<file path="src/rtl/cell_redraw_seq_if.sv">
// Painter-side handshake bundle between cell_redraw_seq (master) and the box painter (slave).
interface cell_redraw_seq_if #(
  parameter int X_W     = 10,
  parameter int Y_W     = 9,
  parameter int COLOR_W = 9
);
  // pnt_start is a one-cycle kick issued only while pnt_busy is low; pnt_x0/y0/color are
  // valid with the kick and held until the one-cycle pnt_done that retires it.
  logic               pnt_start;
  logic [X_W-1:0]     pnt_x0;
  logic [Y_W-1:0]     pnt_y0;
  logic [COLOR_W-1:0] pnt_color;
  logic               pnt_busy;
  logic               pnt_done;

  modport master (
    output pnt_start, pnt_x0, pnt_y0, pnt_color,
    input  pnt_busy, pnt_done
  );

  modport slave (
    input  pnt_start, pnt_x0, pnt_y0, pnt_color,
    output pnt_busy, pnt_done
  );
endinterface

</file>
<file path="src/rtl/cell_redraw_seq.sv">
// Erase/redraw sequencer for a CELLS-cell piece plus full-grid background clear,
// issuing one box paint per cell through the painter handshake.
module cell_redraw_seq #(
  parameter int                 COLS     = 10,
  parameter int                 ROWS     = 20,
  parameter int                 CELLS    = 4,
  parameter int                 COL_W    = 4,
  parameter int                 ROW_W    = 5,
  parameter int                 CELL_W   = 64,
  parameter int                 CELL_H   = 24,
  parameter int                 X_ORG    = 0,
  parameter int                 Y_ORG    = 0,
  parameter int                 X_W      = 10,
  parameter int                 Y_W      = 9,
  parameter int                 COLOR_W  = 9,
  parameter logic [COLOR_W-1:0] BG_COLOR = COLOR_W'(9'h1FF)
) (
  input  logic                     CLOCK_50,
  input  logic                     reset,
  input  logic                     update,
  input  logic                     clear_req,
  input  logic [CELLS*COL_W-1:0]   cur_cols,
  input  logic [CELLS*ROW_W-1:0]   cur_rows,
  input  logic [COLOR_W-1:0]       cur_color,
  cell_redraw_seq_if.master        pnt,
  output logic                     busy,
  output logic                     frame_done,
  output logic [2:0]               state_dbg
);

  typedef enum logic [2:0] {S_IDLE, S_ERASE, S_DRAW, S_LATCH, S_CLEAR} state_t;

  localparam int                 IDX_W    = (CELLS > 1) ? $clog2(CELLS) : 1;
  localparam logic [IDX_W-1:0]   LAST_IDX = IDX_W'(CELLS - 1);
  localparam logic [COL_W-1:0]   LAST_COL = COL_W'(COLS - 1);
  localparam logic [ROW_W-1:0]   LAST_ROW = ROW_W'(ROWS - 1);
  localparam logic [COL_W:0]     COLS_X   = (COL_W+1)'(COLS);
  localparam logic [ROW_W:0]     ROWS_X   = (ROW_W+1)'(ROWS);

  state_t                 state, state_d;
  logic [IDX_W-1:0]       idx;
  logic [COL_W-1:0]       clr_col;
  logic [ROW_W-1:0]       clr_row;
  logic                   kicked, have_prev, pend_upd, pend_clr;
  logic [CELLS*COL_W-1:0] prev_cols, new_cols;
  logic [CELLS*ROW_W-1:0] prev_rows, new_rows;
  logic [COLOR_W-1:0]     new_color;

  logic [COL_W-1:0]       sel_col;
  logic [ROW_W-1:0]       sel_row;
  logic                   overlap, off_grid;
  logic [X_W-1:0]         x0_d;
  logic [Y_W-1:0]         y0_d;
  logic                   kick, adv, last, take_clr, take_upd, frame_done_d;

  assign busy      = (state != S_IDLE);
  assign state_dbg = state;

  // Cell currently addressed by the walker, and whether it can be skipped.
  always_comb begin
    sel_col = '0;
    sel_row = '0;
    overlap = 1'b0;
    case (state)
      S_ERASE: begin
        sel_col = prev_cols[idx*COL_W +: COL_W];
        sel_row = prev_rows[idx*ROW_W +: ROW_W];
      end
      S_DRAW: begin
        sel_col = new_cols[idx*COL_W +: COL_W];
        sel_row = new_rows[idx*ROW_W +: ROW_W];
      end
      S_CLEAR: begin
        sel_col = clr_col;
        sel_row = clr_row;
      end
      default: ;
    endcase
    for (int j = 0; j < CELLS; j++) begin
      if (sel_col == new_cols[j*COL_W +: COL_W] && sel_row == new_rows[j*ROW_W +: ROW_W])
        overlap = 1'b1;
    end
    off_grid = ({1'b0, sel_col} >= COLS_X) || ({1'b0, sel_row} >= ROWS_X);
    x0_d     = X_W'(X_ORG + int'(sel_col) * CELL_W);
    y0_d     = Y_W'(Y_ORG + int'(sel_row) * CELL_H);
  end

  always_comb begin
    state_d      = state;
    kick         = 1'b0;
    adv          = 1'b0;
    last         = 1'b0;
    take_clr     = 1'b0;
    take_upd     = 1'b0;
    frame_done_d = 1'b0;
    case (state)
      S_IDLE: begin
        if (pend_clr || clear_req) begin
          take_clr = 1'b1;
          state_d  = S_CLEAR;
        end else if (pend_upd || update) begin
          take_upd = 1'b1;
          state_d  = have_prev ? S_ERASE : S_DRAW;
        end
      end
      S_ERASE, S_DRAW, S_CLEAR: begin
        last = (state == S_CLEAR) ? (clr_col == LAST_COL && clr_row == LAST_ROW)
                                  : (idx == LAST_IDX);
        if (off_grid || (state == S_ERASE && overlap)) adv = 1'b1;
        else if (!kicked) kick = !pnt.pnt_busy;
        else adv = pnt.pnt_done;
        if (adv && last) begin
          if (state == S_ERASE) state_d = S_DRAW;
          else if (state == S_DRAW) state_d = S_LATCH;
          else begin
            state_d      = S_IDLE;
            frame_done_d = 1'b1;
          end
        end
      end
      S_LATCH: begin
        frame_done_d = 1'b1;
        state_d      = S_IDLE;
      end
      default: state_d = S_IDLE;
    endcase
  end

  always_ff @(posedge CLOCK_50) begin
    if (reset) state <= S_IDLE;
    else       state <= state_d;
  end

  always_ff @(posedge CLOCK_50) begin
    if (reset) begin
      pnt.pnt_start <= 1'b0;
      pnt.pnt_x0    <= '0;
      pnt.pnt_y0    <= '0;
      pnt.pnt_color <= '0;
      frame_done    <= 1'b0;
      idx           <= '0;
      clr_col       <= '0;
      clr_row       <= '0;
      kicked        <= 1'b0;
      have_prev     <= 1'b0;
      pend_upd      <= 1'b0;
      pend_clr      <= 1'b0;
      prev_cols     <= '0;
      prev_rows     <= '0;
      new_cols      <= '0;
      new_rows      <= '0;
      new_color     <= '0;
    end else begin
      pnt.pnt_start <= kick;
      frame_done    <= frame_done_d;
      if (kick) begin
        kicked        <= 1'b1;
        pnt.pnt_x0    <= x0_d;
        pnt.pnt_y0    <= y0_d;
        pnt.pnt_color <= (state == S_DRAW) ? new_color : BG_COLOR;
      end
      if (adv) begin
        kicked <= 1'b0;
        idx    <= last ? '0 : idx + 1'b1;
        if (state == S_CLEAR) begin
          if (clr_col == LAST_COL) begin
            clr_col <= '0;
            clr_row <= clr_row + 1'b1;
          end else begin
            clr_col <= clr_col + 1'b1;
          end
          if (last) have_prev <= 1'b0;
        end
      end
      // Requests arriving mid-frame are remembered one-deep and served from IDLE.
      if (state != S_IDLE) begin
        if (update)    pend_upd <= 1'b1;
        if (clear_req) pend_clr <= 1'b1;
      end
      if (take_clr) begin
        pend_clr <= 1'b0;
        clr_col  <= '0;
        clr_row  <= '0;
        idx      <= '0;
        if (update) pend_upd <= 1'b1;
      end
      if (take_upd) begin
        pend_upd  <= 1'b0;
        new_cols  <= cur_cols;
        new_rows  <= cur_rows;
        new_color <= cur_color;
        idx       <= '0;
      end
      if (state == S_LATCH) begin
        prev_cols <= new_cols;
        prev_rows <= new_rows;
        have_prev <= 1'b1;
      end
    end
  end

endmodule

</file>
<file path="src/flat_wrapper.sv">
// flat-port wrapper written by rule: the top's interface ports become plain ports
module cell_redraw_seq_flat 
#(
  parameter int                 COLS     = 10,
  parameter int                 ROWS     = 20,
  parameter int                 CELLS    = 4,
  parameter int                 COL_W    = 4,
  parameter int                 ROW_W    = 5,
  parameter int                 CELL_W   = 64,
  parameter int                 CELL_H   = 24,
  parameter int                 X_ORG    = 0,
  parameter int                 Y_ORG    = 0,
  parameter int                 X_W      = 10,
  parameter int                 Y_W      = 9,
  parameter int                 COLOR_W  = 9,
  parameter logic [COLOR_W-1:0] BG_COLOR = COLOR_W'(9'h1FF)
)
  (CLOCK_50, reset, update, clear_req, cur_cols, cur_rows, cur_color, busy, frame_done, state_dbg, pnt_pnt_start, pnt_pnt_x0, pnt_pnt_y0, pnt_pnt_color, pnt_pnt_busy, pnt_pnt_done);
  cell_redraw_seq_if #(.X_W(X_W), .Y_W(Y_W), .COLOR_W(COLOR_W)) pnt_i ();
  input  logic CLOCK_50;
  input  logic reset;
  input  logic update;
  input  logic clear_req;
  input  logic [CELLS*COL_W-1:0] cur_cols;
  input  logic [CELLS*ROW_W-1:0] cur_rows;
  input  logic [COLOR_W-1:0] cur_color;
  output logic busy;
  output logic frame_done;
  output logic [2:0] state_dbg;
  output wire logic [$bits(pnt_i.pnt_start)-1:0] pnt_pnt_start;
  output wire logic [$bits(pnt_i.pnt_x0)-1:0] pnt_pnt_x0;
  output wire logic [$bits(pnt_i.pnt_y0)-1:0] pnt_pnt_y0;
  output wire logic [$bits(pnt_i.pnt_color)-1:0] pnt_pnt_color;
  input wire logic [$bits(pnt_i.pnt_busy)-1:0] pnt_pnt_busy;
  input wire logic [$bits(pnt_i.pnt_done)-1:0] pnt_pnt_done;
  assign pnt_pnt_start = pnt_i.pnt_start;
  assign pnt_pnt_x0 = pnt_i.pnt_x0;
  assign pnt_pnt_y0 = pnt_i.pnt_y0;
  assign pnt_pnt_color = pnt_i.pnt_color;
  assign pnt_i.pnt_busy = pnt_pnt_busy;
  assign pnt_i.pnt_done = pnt_pnt_done;
  cell_redraw_seq #(.COLS(COLS), .ROWS(ROWS), .CELLS(CELLS), .COL_W(COL_W), .ROW_W(ROW_W), .CELL_W(CELL_W), .CELL_H(CELL_H), .X_ORG(X_ORG), .Y_ORG(Y_ORG), .X_W(X_W), .Y_W(Y_W), .COLOR_W(COLOR_W), .BG_COLOR(BG_COLOR)) u_core (.CLOCK_50(CLOCK_50), .reset(reset), .update(update), .clear_req(clear_req), .cur_cols(cur_cols), .cur_rows(cur_rows), .cur_color(cur_color), .pnt(pnt_i), .busy(busy), .frame_done(frame_done), .state_dbg(state_dbg));
endmodule
</file>
<file path="config.mk">
export PLATFORM = ihp-sg13g2
export DESIGN_NAME = cell_redraw_seq_flat
export DESIGN_NICKNAME = d
export VERILOG_FILES = /design/src/rtl/cell_redraw_seq_if.sv /design/src/rtl/cell_redraw_seq.sv /design/src/flat_wrapper.sv
export SDC_FILE = /design/constraint.sdc
export NUM_CORES = 1
export LEC_CHECK = 0
export BUFFER_PORTS_ARGS = -buffer_cell sg13g2_buf_2
export CORE_ASPECT_RATIO = 1.4
export CORE_MARGIN = 25
export CORE_UTILIZATION = 47
export DETAILED_ROUTE_END_ITERATION = 10
export PLACE_DENSITY = 0.7
export SLEW_MARGIN = 0
export SYNTH_ARGS = -nofsm -noshare
export SYNTH_HDL_FRONTEND = slang
export SYNTH_SLANG_ARGS = --single-unit
</file>
<file path="constraint.sdc">
create_clock -name CLOCK_50 -period 1.85 [get_ports CLOCK_50]
set_input_delay 0 -clock CLOCK_50 [delete_from_list [all_inputs] [get_ports CLOCK_50]]
set_output_delay 0 -clock CLOCK_50 [all_outputs]
set_load 0.05 [all_outputs]
</file>
; Word-level counts from Yosys, hierarchy flattened
; Cells that the tools add are included.
; Widths: inputs -> output; s select.
[totals]
output_inout_bits = 34
reg_bits = 120
elab_cells = 115
input_bits = 51
[classes]
n_shift = 4
n_eq_ne = 17
reduce_logical = 27
n_mul = 2
n_lt_le_gt_ge = 2
muxes = 42
add_sub_neg = 3
[ops]
columns = op, n
row1 = $shiftx 20x6->5, 2
row2 = $shiftx 16x5->4, 2
row3 = $mux 1, 29
row4 = $eq 5x5->1, 4
row5 = $eq 4x4->1, 4
row6 = $pmux 5 s3, 1
row7 = $mux 3, 4
row8 = $pmux 4 s3, 1
row9 = $mux 9, 1
row10 = $logic_and 1x1->1, 7
row11 = $eq 3x2->1 const B, 2
row12 = $mul 5x2->6 const B, 1
row13 = $mux 2, 3
row14 = $pmux 3 s2, 1
row15 = $reduce_and 2->1, 3
row16 = $reduce_and 3->1, 2
row17 = $reduce_bool 2->1, 3
row18 = $reduce_or 2->1, 3
row19 = $reduce_or 3->1, 2
row20 = $add 5x1->5 const B, 1
row21 = $eq 5x5->1 const B, 1
row22 = $ge 5x5->1 const B, 1
row23 = $mul 2x3->5 const B, 1
row24 = $add 4x1->4 const B, 1
row25 = 14 further kinds, 17

; Depth between registers and ports, before layout
; Gate-level depths: netlist (run 1).
[depth]
ltp_word = 16
ltp_mapped = 14
mapped_depth_nobuf = 10

; Worst setup path after synthesis (run 1)
; Ideal clock, no wire load.
[synth_timing]
path_type = flip-flop to flip-flop
startpoint = register u_core.state[2], in the netlist u_core.state_dbg[2]
endpoint = register, netlist name u_core.pnt.pnt_x0[9]
t_arrival_ps = 1816
required_ps = 1721
setup_ps = 129
path_buffers = 4
path_stages_with_launch = 15
setup_slack_ps = -95
period_less_slack_ps = 1945
cell_sequence = dfrbpq_1 > buf_16 > nor2b_2 > buf_8 > a22oi_1 > o21ai_1 > buf_8 > xor2_1 > nor4_2 > nand4_1 > nand4_1 > a21oi_2 > buf_8 > nor2b_1 > nor3_2
[synth_between]
elab_chain_cells = 12
word_cells_on_any_way = 29
classes_between = 2 x order compare / 11 x eq/ne / 8 x mux / 8 x reduce/logical
[synth_rtl]
columns = element, line_no
row1 = start: declaration, cell_redraw_seq.sv:40  ; state_t state, state_d;
row2 = start signal: assignment, cell_redraw_seq.sv:131  ; else state <= state_d;
row3 = "$eq 3x3->1, or another cell as far along", "cell_redraw_seq.sv:64, cell_redraw_seq.sv:96"
row4 = $pmux 5 s3 or $pmux 4 s3 (tied branches), cell_redraw_seq.sv:64  ; case (state)
row5 = $eq 5x5->1 or $eq 4x4->1 (tied branches), cell_redraw_seq.sv:80  ; if (sel_col == new_cols[j*COL_W +: COL_W] && sel_row == new_rows[j*ROW_W +: ROW_W])
row6 = $logic_and 1x1->1, cell_redraw_seq.sv:80
row7 = $mux 1 (4 in a row), cell_redraw_seq.sv:80
row8 = $logic_and 1x1->1, cell_redraw_seq.sv:109  ; if (off_grid || (state == S_ERASE && overlap)) adv = 1'b1;
row9 = $logic_or 1x1->1, cell_redraw_seq.sv:109
row10 = $mux 1, cell_redraw_seq.sv:109
row11 = $mux 1, cell_redraw_seq.sv:96  ; case (state)
; Several ways; a longest one is shown, not always the timed one.
; A chain may end at the register's enable or synchronous reset.

; Final worst setup path (run 1)
[layout_timing]
startpoint = register u_core.idx[0]
endpoint = register u_core.state[1], in the netlist u_core.state_dbg[1]
[layout_between]
elab_chain_cells = 16
word_cells_on_any_way = 35
classes_between = 1 x mul / 2 x order compare / 10 x eq/ne / 4 x shift / 9 x mux / 9 x reduce/logical
[layout_rtl]
columns = element, line_no
row1 = start: declaration, cell_redraw_seq.sv:41  ; logic [IDX_W-1:0] idx;
row2 = start signal: assignment, cell_redraw_seq.sv:164  ; idx <= last ? '0 : idx + 1'b1;
row3 = $mul 2x3->5, "cell_redraw_seq.sv:67, cell_redraw_seq.sv:71"
row4 = $shiftx 20x6->5 (on tied branches), "cell_redraw_seq.sv:71, cell_redraw_seq.sv:67"
row5 = $pmux 5 s3, cell_redraw_seq.sv:64
row6 = $eq 5x5->1, cell_redraw_seq.sv:80
row7 = $logic_and 1x1->1, cell_redraw_seq.sv:80
row8 = $mux 1 (4 in a row), cell_redraw_seq.sv:80
row9 = $logic_and 1x1->1, cell_redraw_seq.sv:109
row10 = $logic_or 1x1->1, cell_redraw_seq.sv:109
row11 = $mux 1, cell_redraw_seq.sv:109
row12 = $mux 1, cell_redraw_seq.sv:96
row13 = $logic_and 1x1->1 *, cell_redraw_seq.sv:112  ; if (adv && last) begin
row14 = $ne 2x1->1 (no source line) *, --
row15 = $reduce_and 2->1 (no source line) *, --
; Mark *: on every way between the ends. The rest lies on a longest branch, timed or not. The select of a mux whose other input is x is not followed.

==> results of run 1 <==
sequential cells by signal (all words and copies together) (netlist names):
signal,cells
u_core.new_cols,16
u_core.clr_row,5
u_core.clr_col,4
u_core.prev_rows,20
u_core.have_prev,1
u_core.prev_cols,16
u_core.pnt.pnt_y0,6
u_core.kicked,1
u_core.pnt.pnt_start,1
u_core.idx,2
u_core.frame_done,1
u_core.new_color,9
u_core.pend_clr,1
u_core.pnt.pnt_x0,4
u_core.state_dbg,3
u_core.new_rows,20
u_core.pend_upd,1
u_core.pnt.pnt_color,9
final cells by class:
| type | instances | share of cell area [%] |
|---|---|---|
| repair buffers | 321 | 19.5 |
| flip-flops and latches | 120 | 34.2 |
| multi-input cells | 520 | 31.5 |
| tie cells | 129 | 5.45 |
| clock inverters | 8 | 0.253 |
| clock buffers | 49 | 8.75 |
| inverters | 10 | 0.327 |
kinds of logic after synthesis:
logic type / share of synthesized area (%)
other: 0.118
AND/OR/NAND/NOR: 21.8
AO/OA/AOI/OAI: 10.8
flip-flops: 48.0
XOR/XNOR: 4.98
buffers and inverters: 8.75
multiplexers: 5.58
Yosys cell counts:
master	number	area share, %
sg13g2_nand2b_1	17	1.3
sg13g2_nor2b_1	10	0.74
sg13g2_nand2_2	1	0.089
sg13g2_buf_16	5	1.9
sg13g2_inv_2	1	0.059
sg13g2_o21ai_1	21	1.6
sg13g2_nand3_1	26	1.9
sg13g2_nor2_2	1	0.089
sg13g2_nand4_1	9	0.80
sg13g2_xor2_1	31	3.7
sg13g2_inv_1	9	0.40
sg13g2_and3_1	5	0.52
sg13g2_and4_1	1	0.12
sg13g2_or2_1	2	0.15
sg13g2_mux4_1	17	5.3
sg13g2_xnor2_1	11	1.3
sg13g2_buf_1	41	2.4
sg13g2_nor3_1	10	0.74
sg13g2_nor2_1	31	1.8
sg13g2_a21oi_2	2	0.24
sg13g2_buf_2	1	0.074
sg13g2_a21o_1	4	0.41
sg13g2_buf_4	4	0.47
sg13g2_nor4_1	4	0.36
sg13g2_nor2b_2	2	0.21
sg13g2_tiehi	1	0.059
sg13g2_nor4_2	3	0.53
sg13g2_a22oi_1	5	0.44
sg13g2_a21oi_1	105	7.8
sg13g2_buf_8	18	3.5
sg13g2_and2_1	11	0.81
sg13g2_dfrbpq_1	120	48
sg13g2_mux2_1	2	0.30
sg13g2_nand2_1	177	10
sg13g2_tielo	1	0.059
sg13g2_or2_2	1	0.089
sg13g2_a221oi_1	3	0.36
sg13g2_nor3_2	8	1.1
metal layers:
| layer | global-route usage (%) | wire, um | vias up | part of all wire (%) |
|---|---|---|---|---|
| Metal1 | - | - | 3284 | - |
| Metal2 | 23.5 | 16300 | 2825 | 57 |
| Metal3 | 11.7 | 10900 | 190 | 38 |
| Metal4 | 0.483 | 1460 | 6 | 5.1 |
| Metal5 | 0 | 84 | - | 0.29 |
power breakdown:
part	switching (mW)	total [mW]	internal, mW
combinational	1.43	2.55	1.12
clock	1.04	3.61	2.57
sequential	0.131	4.12	3.98
worst min path at each step:
stage	startpoint	end	slack (ns)	cells after the start
after CTS	pnt_pnt_busy	u_core.pnt.pnt_start	0.06	7
after floorplan	cur_color[0]	u_core.new_color[0]	0.11	2
after global placement	cur_rows[2]	u_core.new_rows[2]	0.17	3
after detailed placement	cur_rows[4]	u_core.new_rows[4]	0.17	3
after global routing	pnt_pnt_done	u_core.frame_done	0.03	5
final	pnt_pnt_done	u_core.frame_done	0.05	5
stage by stage:
stage                     power [mW]  setup TNS (ns)  cells  setup slack (ns)  hold WS [ns]
after floorplan                 5.80               0    848            0.0136         0.106
after global placement          6.37           -8.80   1030            -0.308         0.170
after detailed placement        6.41           -9.74   1030            -0.342         0.174
after CTS                       10.2           -2.91   1146            -0.122        0.0633
after global routing            10.6          -10.35   1157            -0.371        0.0333
final                           10.3           -7.03   1157            -0.298        0.0517
tightest hold or removal path, cell delays in order:
cell and delay, ns:
sg13g2_buf_2 0.06, sg13g2_nand2_1 0.06, sg13g2_a21oi_2 0.14, sg13g2_nand2_2 0.06, sg13g2_a21oi_2 0.06
repair_timing:
item	CTS	global route
hold buffers	50	0
pin swaps	18	23
endpoints found under the hold margin	59	0
endpoints found under the setup margin	37	37
resized for setup	17	23
setup buffers	10	15
==> results.cfg, run 1 <==
[cells_and_area]
postLayoutCellArea_sq_um = 17200
ff_latch_area_sq_um = 5890
multi_input_comb_area_sq_um = 5420
layout.cells.most_common = sg13g2_nand2_1
num-fill-cells = 1249
final_nets = 1202
num_antenna_cells = 0
final_layout_size_suffix_gt1_share_pct = 18.8
highest_count_cells_in_the_layout_ignoring_fill_and_taps = sg13g2_nand2_1, sg13g2_buf_1, sg13g2_tiehi
synthToLayoutAreaGrowth_pct = 40.3
postLayoutCoreUtil_pct = 66.9

[critical_path]
cp_data_required_time_ns = 2.08
worstPathBufferInverterCount = 6
cp.arrival_ns = 2.38
setup.worst_path.start_class = register
critical_path.endpoint = u_core.state_dbg[1]
kind_of_critical_path = reg -> reg
r2r-start = u_core.idx[0]
crit_path_start = u_core.idx[0]
kind_of_capture_point_of_the_worst_setup_path = register
crit_family = compound AO/OA/AOI/OAI gates
crit_top_cell = sg13g2_buf_2
crit_slowest_cell = sg13g2_mux4_1
worstRegToRegCells = 15
worst_r2r_endpoint = u_core.state_dbg[1]
regToRegSetupSlack_ns = -0.30
crit_path_max_incr_delay_ns = 0.24
worst-path-max-fanout = 6
cp_cell_sequence = buf_8 > buf_16 > mux4_1 > a22oi_1 > o21ai_1 > buf_2 > buf_2 > buf_8 > or2_2 > a22oi_1 > nand2_1 > a221oi_1 > buf_2 > nor2_2 > a221oi_1
cp.depth = 15

[floorplan]
die_width_um = 186
coreArea_sq_um = 25700
dieHeight_um = 241
tap-cell-count = 0
num_io_pins = 85
die-area_sq_um = 44900
initial_core_utilization_pct = 47.7
num_rows = 50

[routing]
vias_per_cell = 5.45
antenna_left = 0
drt_iter0_markers = 353
detailroute.via_count = 6305
drt_pre_antenna_iters = 5
drcViolationCount = 0
wl_per_cell_um = 24.8
routed_wl_mm = 28.7

[cts]
tritoncts.num_buffers = 49
ctsLongestPathBuffers = 3
worst_skew_pair.late_latency_ns = 0.37
cts_root_buffer = sg13g2_buf_8
htree_levels = 5
clock_sinks = 120
cts_tree = built
clk_pin_slew_ns = 0.03

[timing]
max-slew-margin-rel_pct = 82.9
min_clock_period_post_route_ns = 2.15
timing_worst_slew_pin_value_ns = 0.428
rsz_0062_raised_after_global_routing = yes
min_period_over_period_pct = 116
number_of_max_fanout_violations_in_the_final_report = 1
hold_viol = 0
timing.final.max_slew_violations = 0
setup_viol = 37
fin_skew_ns = 0.00917
achievable-frequency_mhz = 465
fin_ws_ns = -0.298

[yosys]
ys_warn_count = 1
yosysSeqAreaShare_pct = 48.0
syn-instance-count = 721
yosys.cell_types.count = 38
synth.cell_area_sq_um = 12300
synth_area_per_cell_sq_um = 17.0
number_of_register_bits_inferred_by_synthesis = 120

[place]
gpl.final_weighted_congestion = 0.512
portBuffers = 75
post_dp_cell_area_sq_um = 14400
post-dp-hpwl_mm = 20.8

[global_route]
antenna_violations_before_repair = 0
largest_net_degree_at_the_start_of_global_routing = 17
grt_first_pass_wirelength_mm = 43.5
grt_resource_usage_total_pct = 8.61
grt.overflow.total = 0
grt_pass1_vias = 6315

[hold_path]
hp-class = in -> reg

[power]
vdd_ir_drop_max_mv = 10.6
power_density_nw_per_um2 = 598
leakage_nw = 658

[flow_run]
drv.max_cap_violation_count = 0

[outcome]
run_status = finished with violations
failed_checks = max-fanout violations, negative setup slack
(Power assumes the default switching activity.)
==> run 2: changes to the inputs <==
- CORE_UTILIZATION: 47 -> 50
- PLACE_DENSITY: 0.7 -> 0.74
==> run 2 against run 1 <==
Against the previous run:
- the run still ends with max-fanout violations, negative setup slack unresolved
- combinational power rose by 4%
- first-iteration DRC count rose by 10%
- clock skew grew 0.0089 ns
- maximum frequency is 2.0% higher
- sequential cell count unchanged
- non-clock buffer count fell by 23
- sequential power hardly changed
- count of clock-buffer cells in the layout unchanged
- hold slack better by 0.063 ns
==> results.cfg, run 2 (same netlist as run 1, synthesis figures left out) <==
[cells_and_area]
final_layout_size_suffix_gt1_share_pct = 19.1
layout.cells.most_common = sg13g2_nand2_1
highest_count_cells_in_the_layout_ignoring_fill_and_taps = sg13g2_nand2_1, sg13g2_buf_1, sg13g2_tiehi
postLayoutCellArea_sq_um = 17100
num_antenna_cells = 0
largest_registers = u_core.new_rows x20, u_core.prev_rows x20
synthToLayoutAreaGrowth_pct = 39.6
postLayoutCoreUtil_pct = 71.7
final_cell_count_no_fill = 1134
final_nets = 1179

[power]
pwr-share-clk_pct = 34.7
power_switching_mw = 2.61
pwr-share-seq_pct = 39.7
pwr-share-comb_pct = 25.6
vdd_ir_drop_max_mv = 12.7
power_density_nw_per_um2 = 607
internal_power_mw = 7.77
power.switching_fraction_pct = 25.2
leakage_nw = 567

[timing]
hold_viol = 0
fin_skew_ns = 0.0181
min_period_over_period_pct = 114
hold_ws_ns = 0.114
achievable-frequency_mhz = 475
timing.final.max_slew_violations = 0
number_of_max_fanout_violations_in_the_final_report = 1
setup_viol = 37
timing_worst_slew_pin_value_ns = 0.264
min_clock_period_post_route_ns = 2.11
fin_ws_ns = -0.257
max-slew-margin-rel_pct = 89.5
rsz_0062_raised_after_global_routing = yes

[cts]
tritoncts.num_buffers = 49
cts_tree = built
clock_sinks = 120
cts_root_buffer = sg13g2_buf_8
ctsLongestPathBuffers = 3
worst_skew_pair.late_latency_ns = 0.37
htree_levels = 5
clk_pin_slew_ns = 0.03

[critical_path]
setup.worst_path.start_class = register
worst_r2r_endpoint = u_core.pnt.pnt_color[0]
r2r-start = u_core.idx[0]
kind_of_capture_point_of_the_worst_setup_path = register
worstRegToRegCells = 16
worst-path-max-fanout = 8
regToRegSetupSlack_ns = -0.26
crit_path_start = u_core.idx[0]
cp.arrival_ns = 2.35
critical_path.endpoint = u_core.pnt.pnt_color[0]
cp_data_required_time_ns = 2.09
kind_of_critical_path = reg -> reg

[global_route]
largest_net_degree_at_the_start_of_global_routing = 17
grt.overflow.total = 0
grt_first_pass_wirelength_mm = 44.5
grt_resource_usage_total_pct = 9.12
grt_pass1_vias = 6454
antenna_violations_before_repair = 0

[floorplan]
tap-cell-count = 0
num_io_pins = 85
dieHeight_um = 235
die-area_sq_um = 42900
coreArea_sq_um = 23900
initial_core_utilization_pct = 51.3
num_rows = 48
die_width_um = 182

[place]
portBuffers = 75
gpl.final_weighted_congestion = 0.530
dp.cells = 1011
post_dp_cell_area_sq_um = 14300
post-dp-hpwl_mm = 20.8
placement_stage_worst_setup_slack_ns = -0.171

[routing]
routed_wl_mm = 29.1
drt_iter0_markers = 389
detailroute.via_count = 6474
drt_pre_antenna_iters = 4
wl_per_cell_um = 25.7
drcViolationCount = 0
antenna_left = 0
vias_per_cell = 5.71

[flow_run]
drv.max_cap_violation_count = 0

[hold_path]
hp-class = in -> reg

[outcome]
failed_checks = max-fanout violations, negative setup slack
run_status = finished with violations
-- run 2: changes by cell type in the layout (fill, tap and decap cells not counted), moves of 3 or more --
cell            previous run  this run
sg13g2_nor2b_2             3         8
sg13g2_nor3_1              6         9
sg13g2_nor2_2              6         2
sg13g2_buf_4              13         6
sg13g2_nor2b_1             9         4
sg13g2_nor3_2             12         9
sg13g2_nor2_1             26        30
sg13g2_buf_1             149       126
sg13g2_buf_16             17        22
sg13g2_buf_2              92        97
-- run 2: worst min path at each step --
stage / endpoint / depth (start not counted) / slack (ns) / startpoint
floorplan: u_core.new_color[0] / 2 / 0.11 / cur_color[0]
global placement: u_core.pend_clr / 2 / 0.17 / reset
detailed placement: u_core.pend_clr / 2 / 0.17 / reset
CTS: u_core.frame_done / 5 / 0.07 / pnt_pnt_done
global route: u_core.pnt.pnt_y0[5] / 8 / 0.11 / pnt_pnt_busy
finish: u_core.frame_done / 5 / 0.11 / pnt_pnt_done
-- run 2: metal layers --
| layer | vias to the layer above | wire length [um] | track usage [%] | share of wire (%) |
|---|---|---|---|---|
| Metal4 | 0 | 2030 | 0.661 | 7.0 |
| Metal1 | 3238 | - | - | - |
| Metal3 | 296 | 11200 | 12.5 | 39 |
| Metal5 | - | 0 | 0 | 0 |
| Metal2 | 2940 | 15800 | 24.9 | 54 |
-- run 2: repair_timing --
| action | 4_1_cts | 5_1_grt |
|---|---|---|
| hold endpoints to repair | 59 | 0 |
| pin swaps | 32 | 12 |
| resized for setup | 33 | 13 |
| endpoints found under the setup margin | 35 | 37 |
| cloned | 0 | 0 |
| hold buffers | 49 | 0 |
| setup buffers | 14 | 13 |
-- run 2: per-stage QoR --
| stage | power [mW] | setup TNS [ns] |
|---|---|---|
| finish | 10.4 | -7.07 |
| global route | 10.7 | -9.34 |
| CTS | 10.3 | -2.45 |
| detailed placement | 6.43 | -4.04 |
| global placement | 6.41 | -2.67 |
| floorplan | 5.80 | 0 |
-- run 2: power by group through the flow --
stage	Clock, mW	Sequential, mW	Combinational, mW
after floorplan	0	4.39	1.41
after global placement	0	4.14	2.27
after detailed placement	0	4.14	2.29
after CTS	3.62	4.12	2.59
after global routing	3.75	4.14	2.85
final	3.60	4.12	2.66
-- run 2: layout make-up --
cell class | count | area [sq um]
timing repair buffer | 298 | 3280
clock inverter | 8 | 43.5
fill | 1033 | 6760
inverter | 10 | 56.2
multi-input combinational | 520 | 5390
clock buffer | 49 | 1500
tie | 129 | 936
sequential | 120 | 5880
-- run 2: worst max-delay path, stage by stage, from the launching register on --
cell,delay [ns]
sg13g2_dfrbpq_2,0.21
sg13g2_buf_8,0.10
sg13g2_buf_1,0.10
sg13g2_mux4_1,0.24
sg13g2_nand3_1,0.07
sg13g2_nand3_1,0.09
sg13g2_buf_4,0.11
sg13g2_xor2_1,0.10
sg13g2_nor4_1,0.12
sg13g2_nand4_1,0.16
sg13g2_nand4_1,0.13
sg13g2_buf_1,0.11
sg13g2_a21oi_2,0.07
sg13g2_buf_8,0.12
sg13g2_buf_8,0.09
sg13g2_nand2b_1,0.10
sg13g2_a21oi_2,0.08
==> run 3: changes to the inputs <==
- ABC_AREA: unset -> 1
==> run 3 against run 2 <==
Against the previous run:
- the run still ends with max-fanout violations, negative setup slack unresolved
- routed wire length grew 9.1%
- synthesized cell count rose by 21%
- sequential cell count is the same
- clock skew shrank 0.0048 ns
- global-route usage increased by 0.65 points
- count of clock-buffer cells in the layout did not move
- clock power hardly changed
- maximum frequency up 0.84%
- cell count grew 16%
- sequential power is 9.0% higher
- first-iteration DRC count up 19%
- critical endpoint is now u_core.clr_row[1]
==> results.cfg, run 3 <==
[outcome]
run_status = finished with violations
failed_checks = max-fanout violations, negative setup slack

[cts]
clk_pin_slew_ns = 0.03
worst_skew_pair.late_latency_ns = 0.37
clock_sinks = 120
cts_root_buffer = sg13g2_buf_8
cts_tree = built
htree_levels = 5
tritoncts.num_buffers = 49
ctsLongestPathBuffers = 3

[yosys]
syn-instance-count = 870
yosys.cell_types.count = 31
synth-main-ff-cell = sg13g2_dfrbpq_1
ys_warn_count = 1
synth_area_per_cell_sq_um = 14.3
cell_with_the_most_instances_after_synthesis = sg13g2_nand2_1
synth.cells.most_frequent = sg13g2_nand2_1, sg13g2_dfrbpq_1, sg13g2_a21oi_1, sg13g2_o21ai_1, sg13g2_inv_1
synth_top_cell_by_area = sg13g2_dfrbpq_1
yosysSeqAreaShare_pct = 47.2
number_of_register_bits_inferred_by_synthesis = 120
synthTopCellsByArea = sg13g2_dfrbpq_1, sg13g2_a21oi_1, sg13g2_o21ai_1
synth.cell_area_sq_um = 12400
netlist.area_leader.share_pct = 47.2

[cells_and_area]
ff_latch_area_sq_um = 5890
num_antenna_cells = 0
num-fill-cells = 1036
largest_registers = u_core.new_rows x20, u_core.prev_rows x20
postLayoutCoreUtil_pct = 74.6
highest_count_cells_in_the_layout_ignoring_fill_and_taps = sg13g2_buf_1, sg13g2_tiehi, sg13g2_dfrbpq_1
layout.cells.most_common = sg13g2_buf_1
synthToLayoutAreaGrowth_pct = 44.1
multi_input_comb_area_sq_um = 5560
final_nets = 1365
final_layout_size_suffix_gt1_share_pct = 23.0

[timing]
timing.final.max_slew_violations = 0
hold_viol = 0
hold_ws_ns = 0.0880
setup_viol = 37
min_clock_period_post_route_ns = 2.09
max-slew-margin-rel_pct = 87.0
timing_worst_slew_pin_value_ns = 0.325
fin_ws_ns = -0.239
rsz_0062_raised_after_global_routing = yes
fin_skew_ns = 0.0133
achievable-frequency_mhz = 479
number_of_max_fanout_violations_in_the_final_report = 1
min_period_over_period_pct = 113

[critical_path]
critical_path.endpoint = u_core.clr_row[1]
crit_path_max_incr_delay_ns = 0.23
r2r-start = u_core.idx[0]
crit_family = simple AND/OR/NAND/NOR gates
cp.arrival_ns = 2.33
kind_of_capture_point_of_the_worst_setup_path = register
worstRegToRegCells = 23
worst_r2r_endpoint = u_core.clr_row[1]
crit_path_start = u_core.idx[0]
kind_of_critical_path = reg -> reg
worstPathBufferInverterCount = 4
cp_cell_sequence = inv_4 > nand2_2 > buf_8 > nor2_1 > nor2_2 > nand2_1 > a21oi_2 > nand2_2 > buf_4 > xnor2_1 > nor2_2 > nand2_2 > nor3_2 > nor2_2 > nand2_2 > nand2_2 > nand3_1 > nand2_2 > nor2_2 > inv_4 > nor2b_2 > nor2_2 > nor2_2
crit_slowest_cell = sg13g2_dfrbpq_2
setup.worst_path.start_class = register
cp_data_required_time_ns = 2.09
regToRegSetupSlack_ns = -0.24
cp.depth = 23
worst-path-max-fanout = 7

[hold_path]
hp-class = in -> reg

[floorplan]
tap-cell-count = 0
die_width_um = 183
num_rows = 48
num_io_pins = 85
die-area_sq_um = 43400
initial_core_utilization_pct = 51.8
coreArea_sq_um = 24000
dieHeight_um = 237

[power]
vdd_ir_drop_max_mv = 8.61
leakage_nw = 532
power_density_nw_per_um2 = 638

[routing]
wl_per_cell_um = 24.0
antenna_left = 0
routed_wl_mm = 31.7
drt_iter0_markers = 464
drcViolationCount = 0
vias_per_cell = 5.55
drt_pre_antenna_iters = 5
detailroute.via_count = 7329

[global_route]
largest_net_degree_at_the_start_of_global_routing = 17
grt_resource_usage_total_pct = 9.78
antenna_violations_before_repair = 0
grt_pass1_vias = 7275
grt_first_pass_wirelength_mm = 48.2
grt.overflow.total = 0

[place]
post-dp-hpwl_mm = 22.5
portBuffers = 75
gpl.final_weighted_congestion = 0.533

[flow_run]
drv.max_cap_violation_count = 0
## run 3: area by class of cell
class	count	area share, %
clock inverter	8	0.243
multi-input combinational	593	31.0
inverter	95	3.07
timing repair buffer	326	19.3
sequential	120	32.8
clock buffer	49	8.39
tie	129	5.22
## run 3: cells by family (layout without fill, tap and decap cells)
family,after synthesis,after routing,share of synthesized area (%)
compound gates,235,235,17.4
simple gates,335,335,22.4
buf+inv,155,478,10.1
other cells,2,129,0.117
xor+xnor,23,23,2.68
flops,120,120,47.2
## run 3: layer usage
| metal | global-route usage, % | wire, um | up-vias | share of wire [%] |
|---|---|---|---|---|
| Metal1 | - | - | 3674 | - |
| Metal2 | 26.5 | 17300 | 3333 | 54 |
| Metal3 | 13.5 | 12300 | 317 | 39 |
| Metal4 | 0.762 | 2170 | 5 | 6.8 |
| Metal5 | 0 | 22 | - | 0.069 |
## run 3: how the worst min path moves through the flow
stage,start,to,slack [ns],depth (start not counted)
finish,reset,u_core.prev_rows[14],0.09,5
global route,reset,u_core.prev_rows[14],0.08,5
CTS,pnt_pnt_busy,u_core.pnt.pnt_y0[5],0.02,5
detailed placement,cur_color[1],u_core.new_color[1],0.17,3
global placement,cur_color[7],u_core.new_color[7],0.16,3
floorplan,cur_color[0],u_core.new_color[0],0.1,2
## run 3: what timing repair did
item / in CTS / in global routing
endpoints found under the hold margin: 51 / 0
hold buffers: 50 / 0
endpoints found under the setup margin: 37 / 37
pin swaps: 27 / 27
setup buffers: 22 / 12
gates resized for setup: 63 / 29
## run 3: per-stage QoR
| stage | setup slack (ns) | area (sq um) | power [mW] | cells | setup TNS (ns) |
|---|---|---|---|---|---|
| 4_1_cts | -0.133 | 17700 | 11.2 | 1308 | -2.77 |
| 5_1_grt | -0.400 | 17900 | 11.9 | 1320 | -11.96 |
| 6_report | -0.239 | 17900 | 11.4 | 1320 | -6.09 |
| 3_5_place_dp | -0.170 | 14900 | 7.30 | 1180 | -4.29 |
| 2_1_floorplan | 0.00408 | 13400 | 6.35 | 997 | 0 |
| 3_3_place_gp | -0.126 | 14900 | 7.26 | 1180 | -3.45 |
## run 3: worst min-delay path, stage by stage
cell and delay, ns:
sg13g2_buf_2 0.05, sg13g2_inv_1 0.13, sg13g2_buf_4 0.16, sg13g2_o21ai_1 0.05
sg13g2_a21oi_1 0.03
## run 3: where the power goes
group          switching, mW  total [mW]  internal, mW
Sequential             0.226        4.49          4.26
Combinational           1.99        3.32          1.33
Clock                   1.06        3.63          2.57
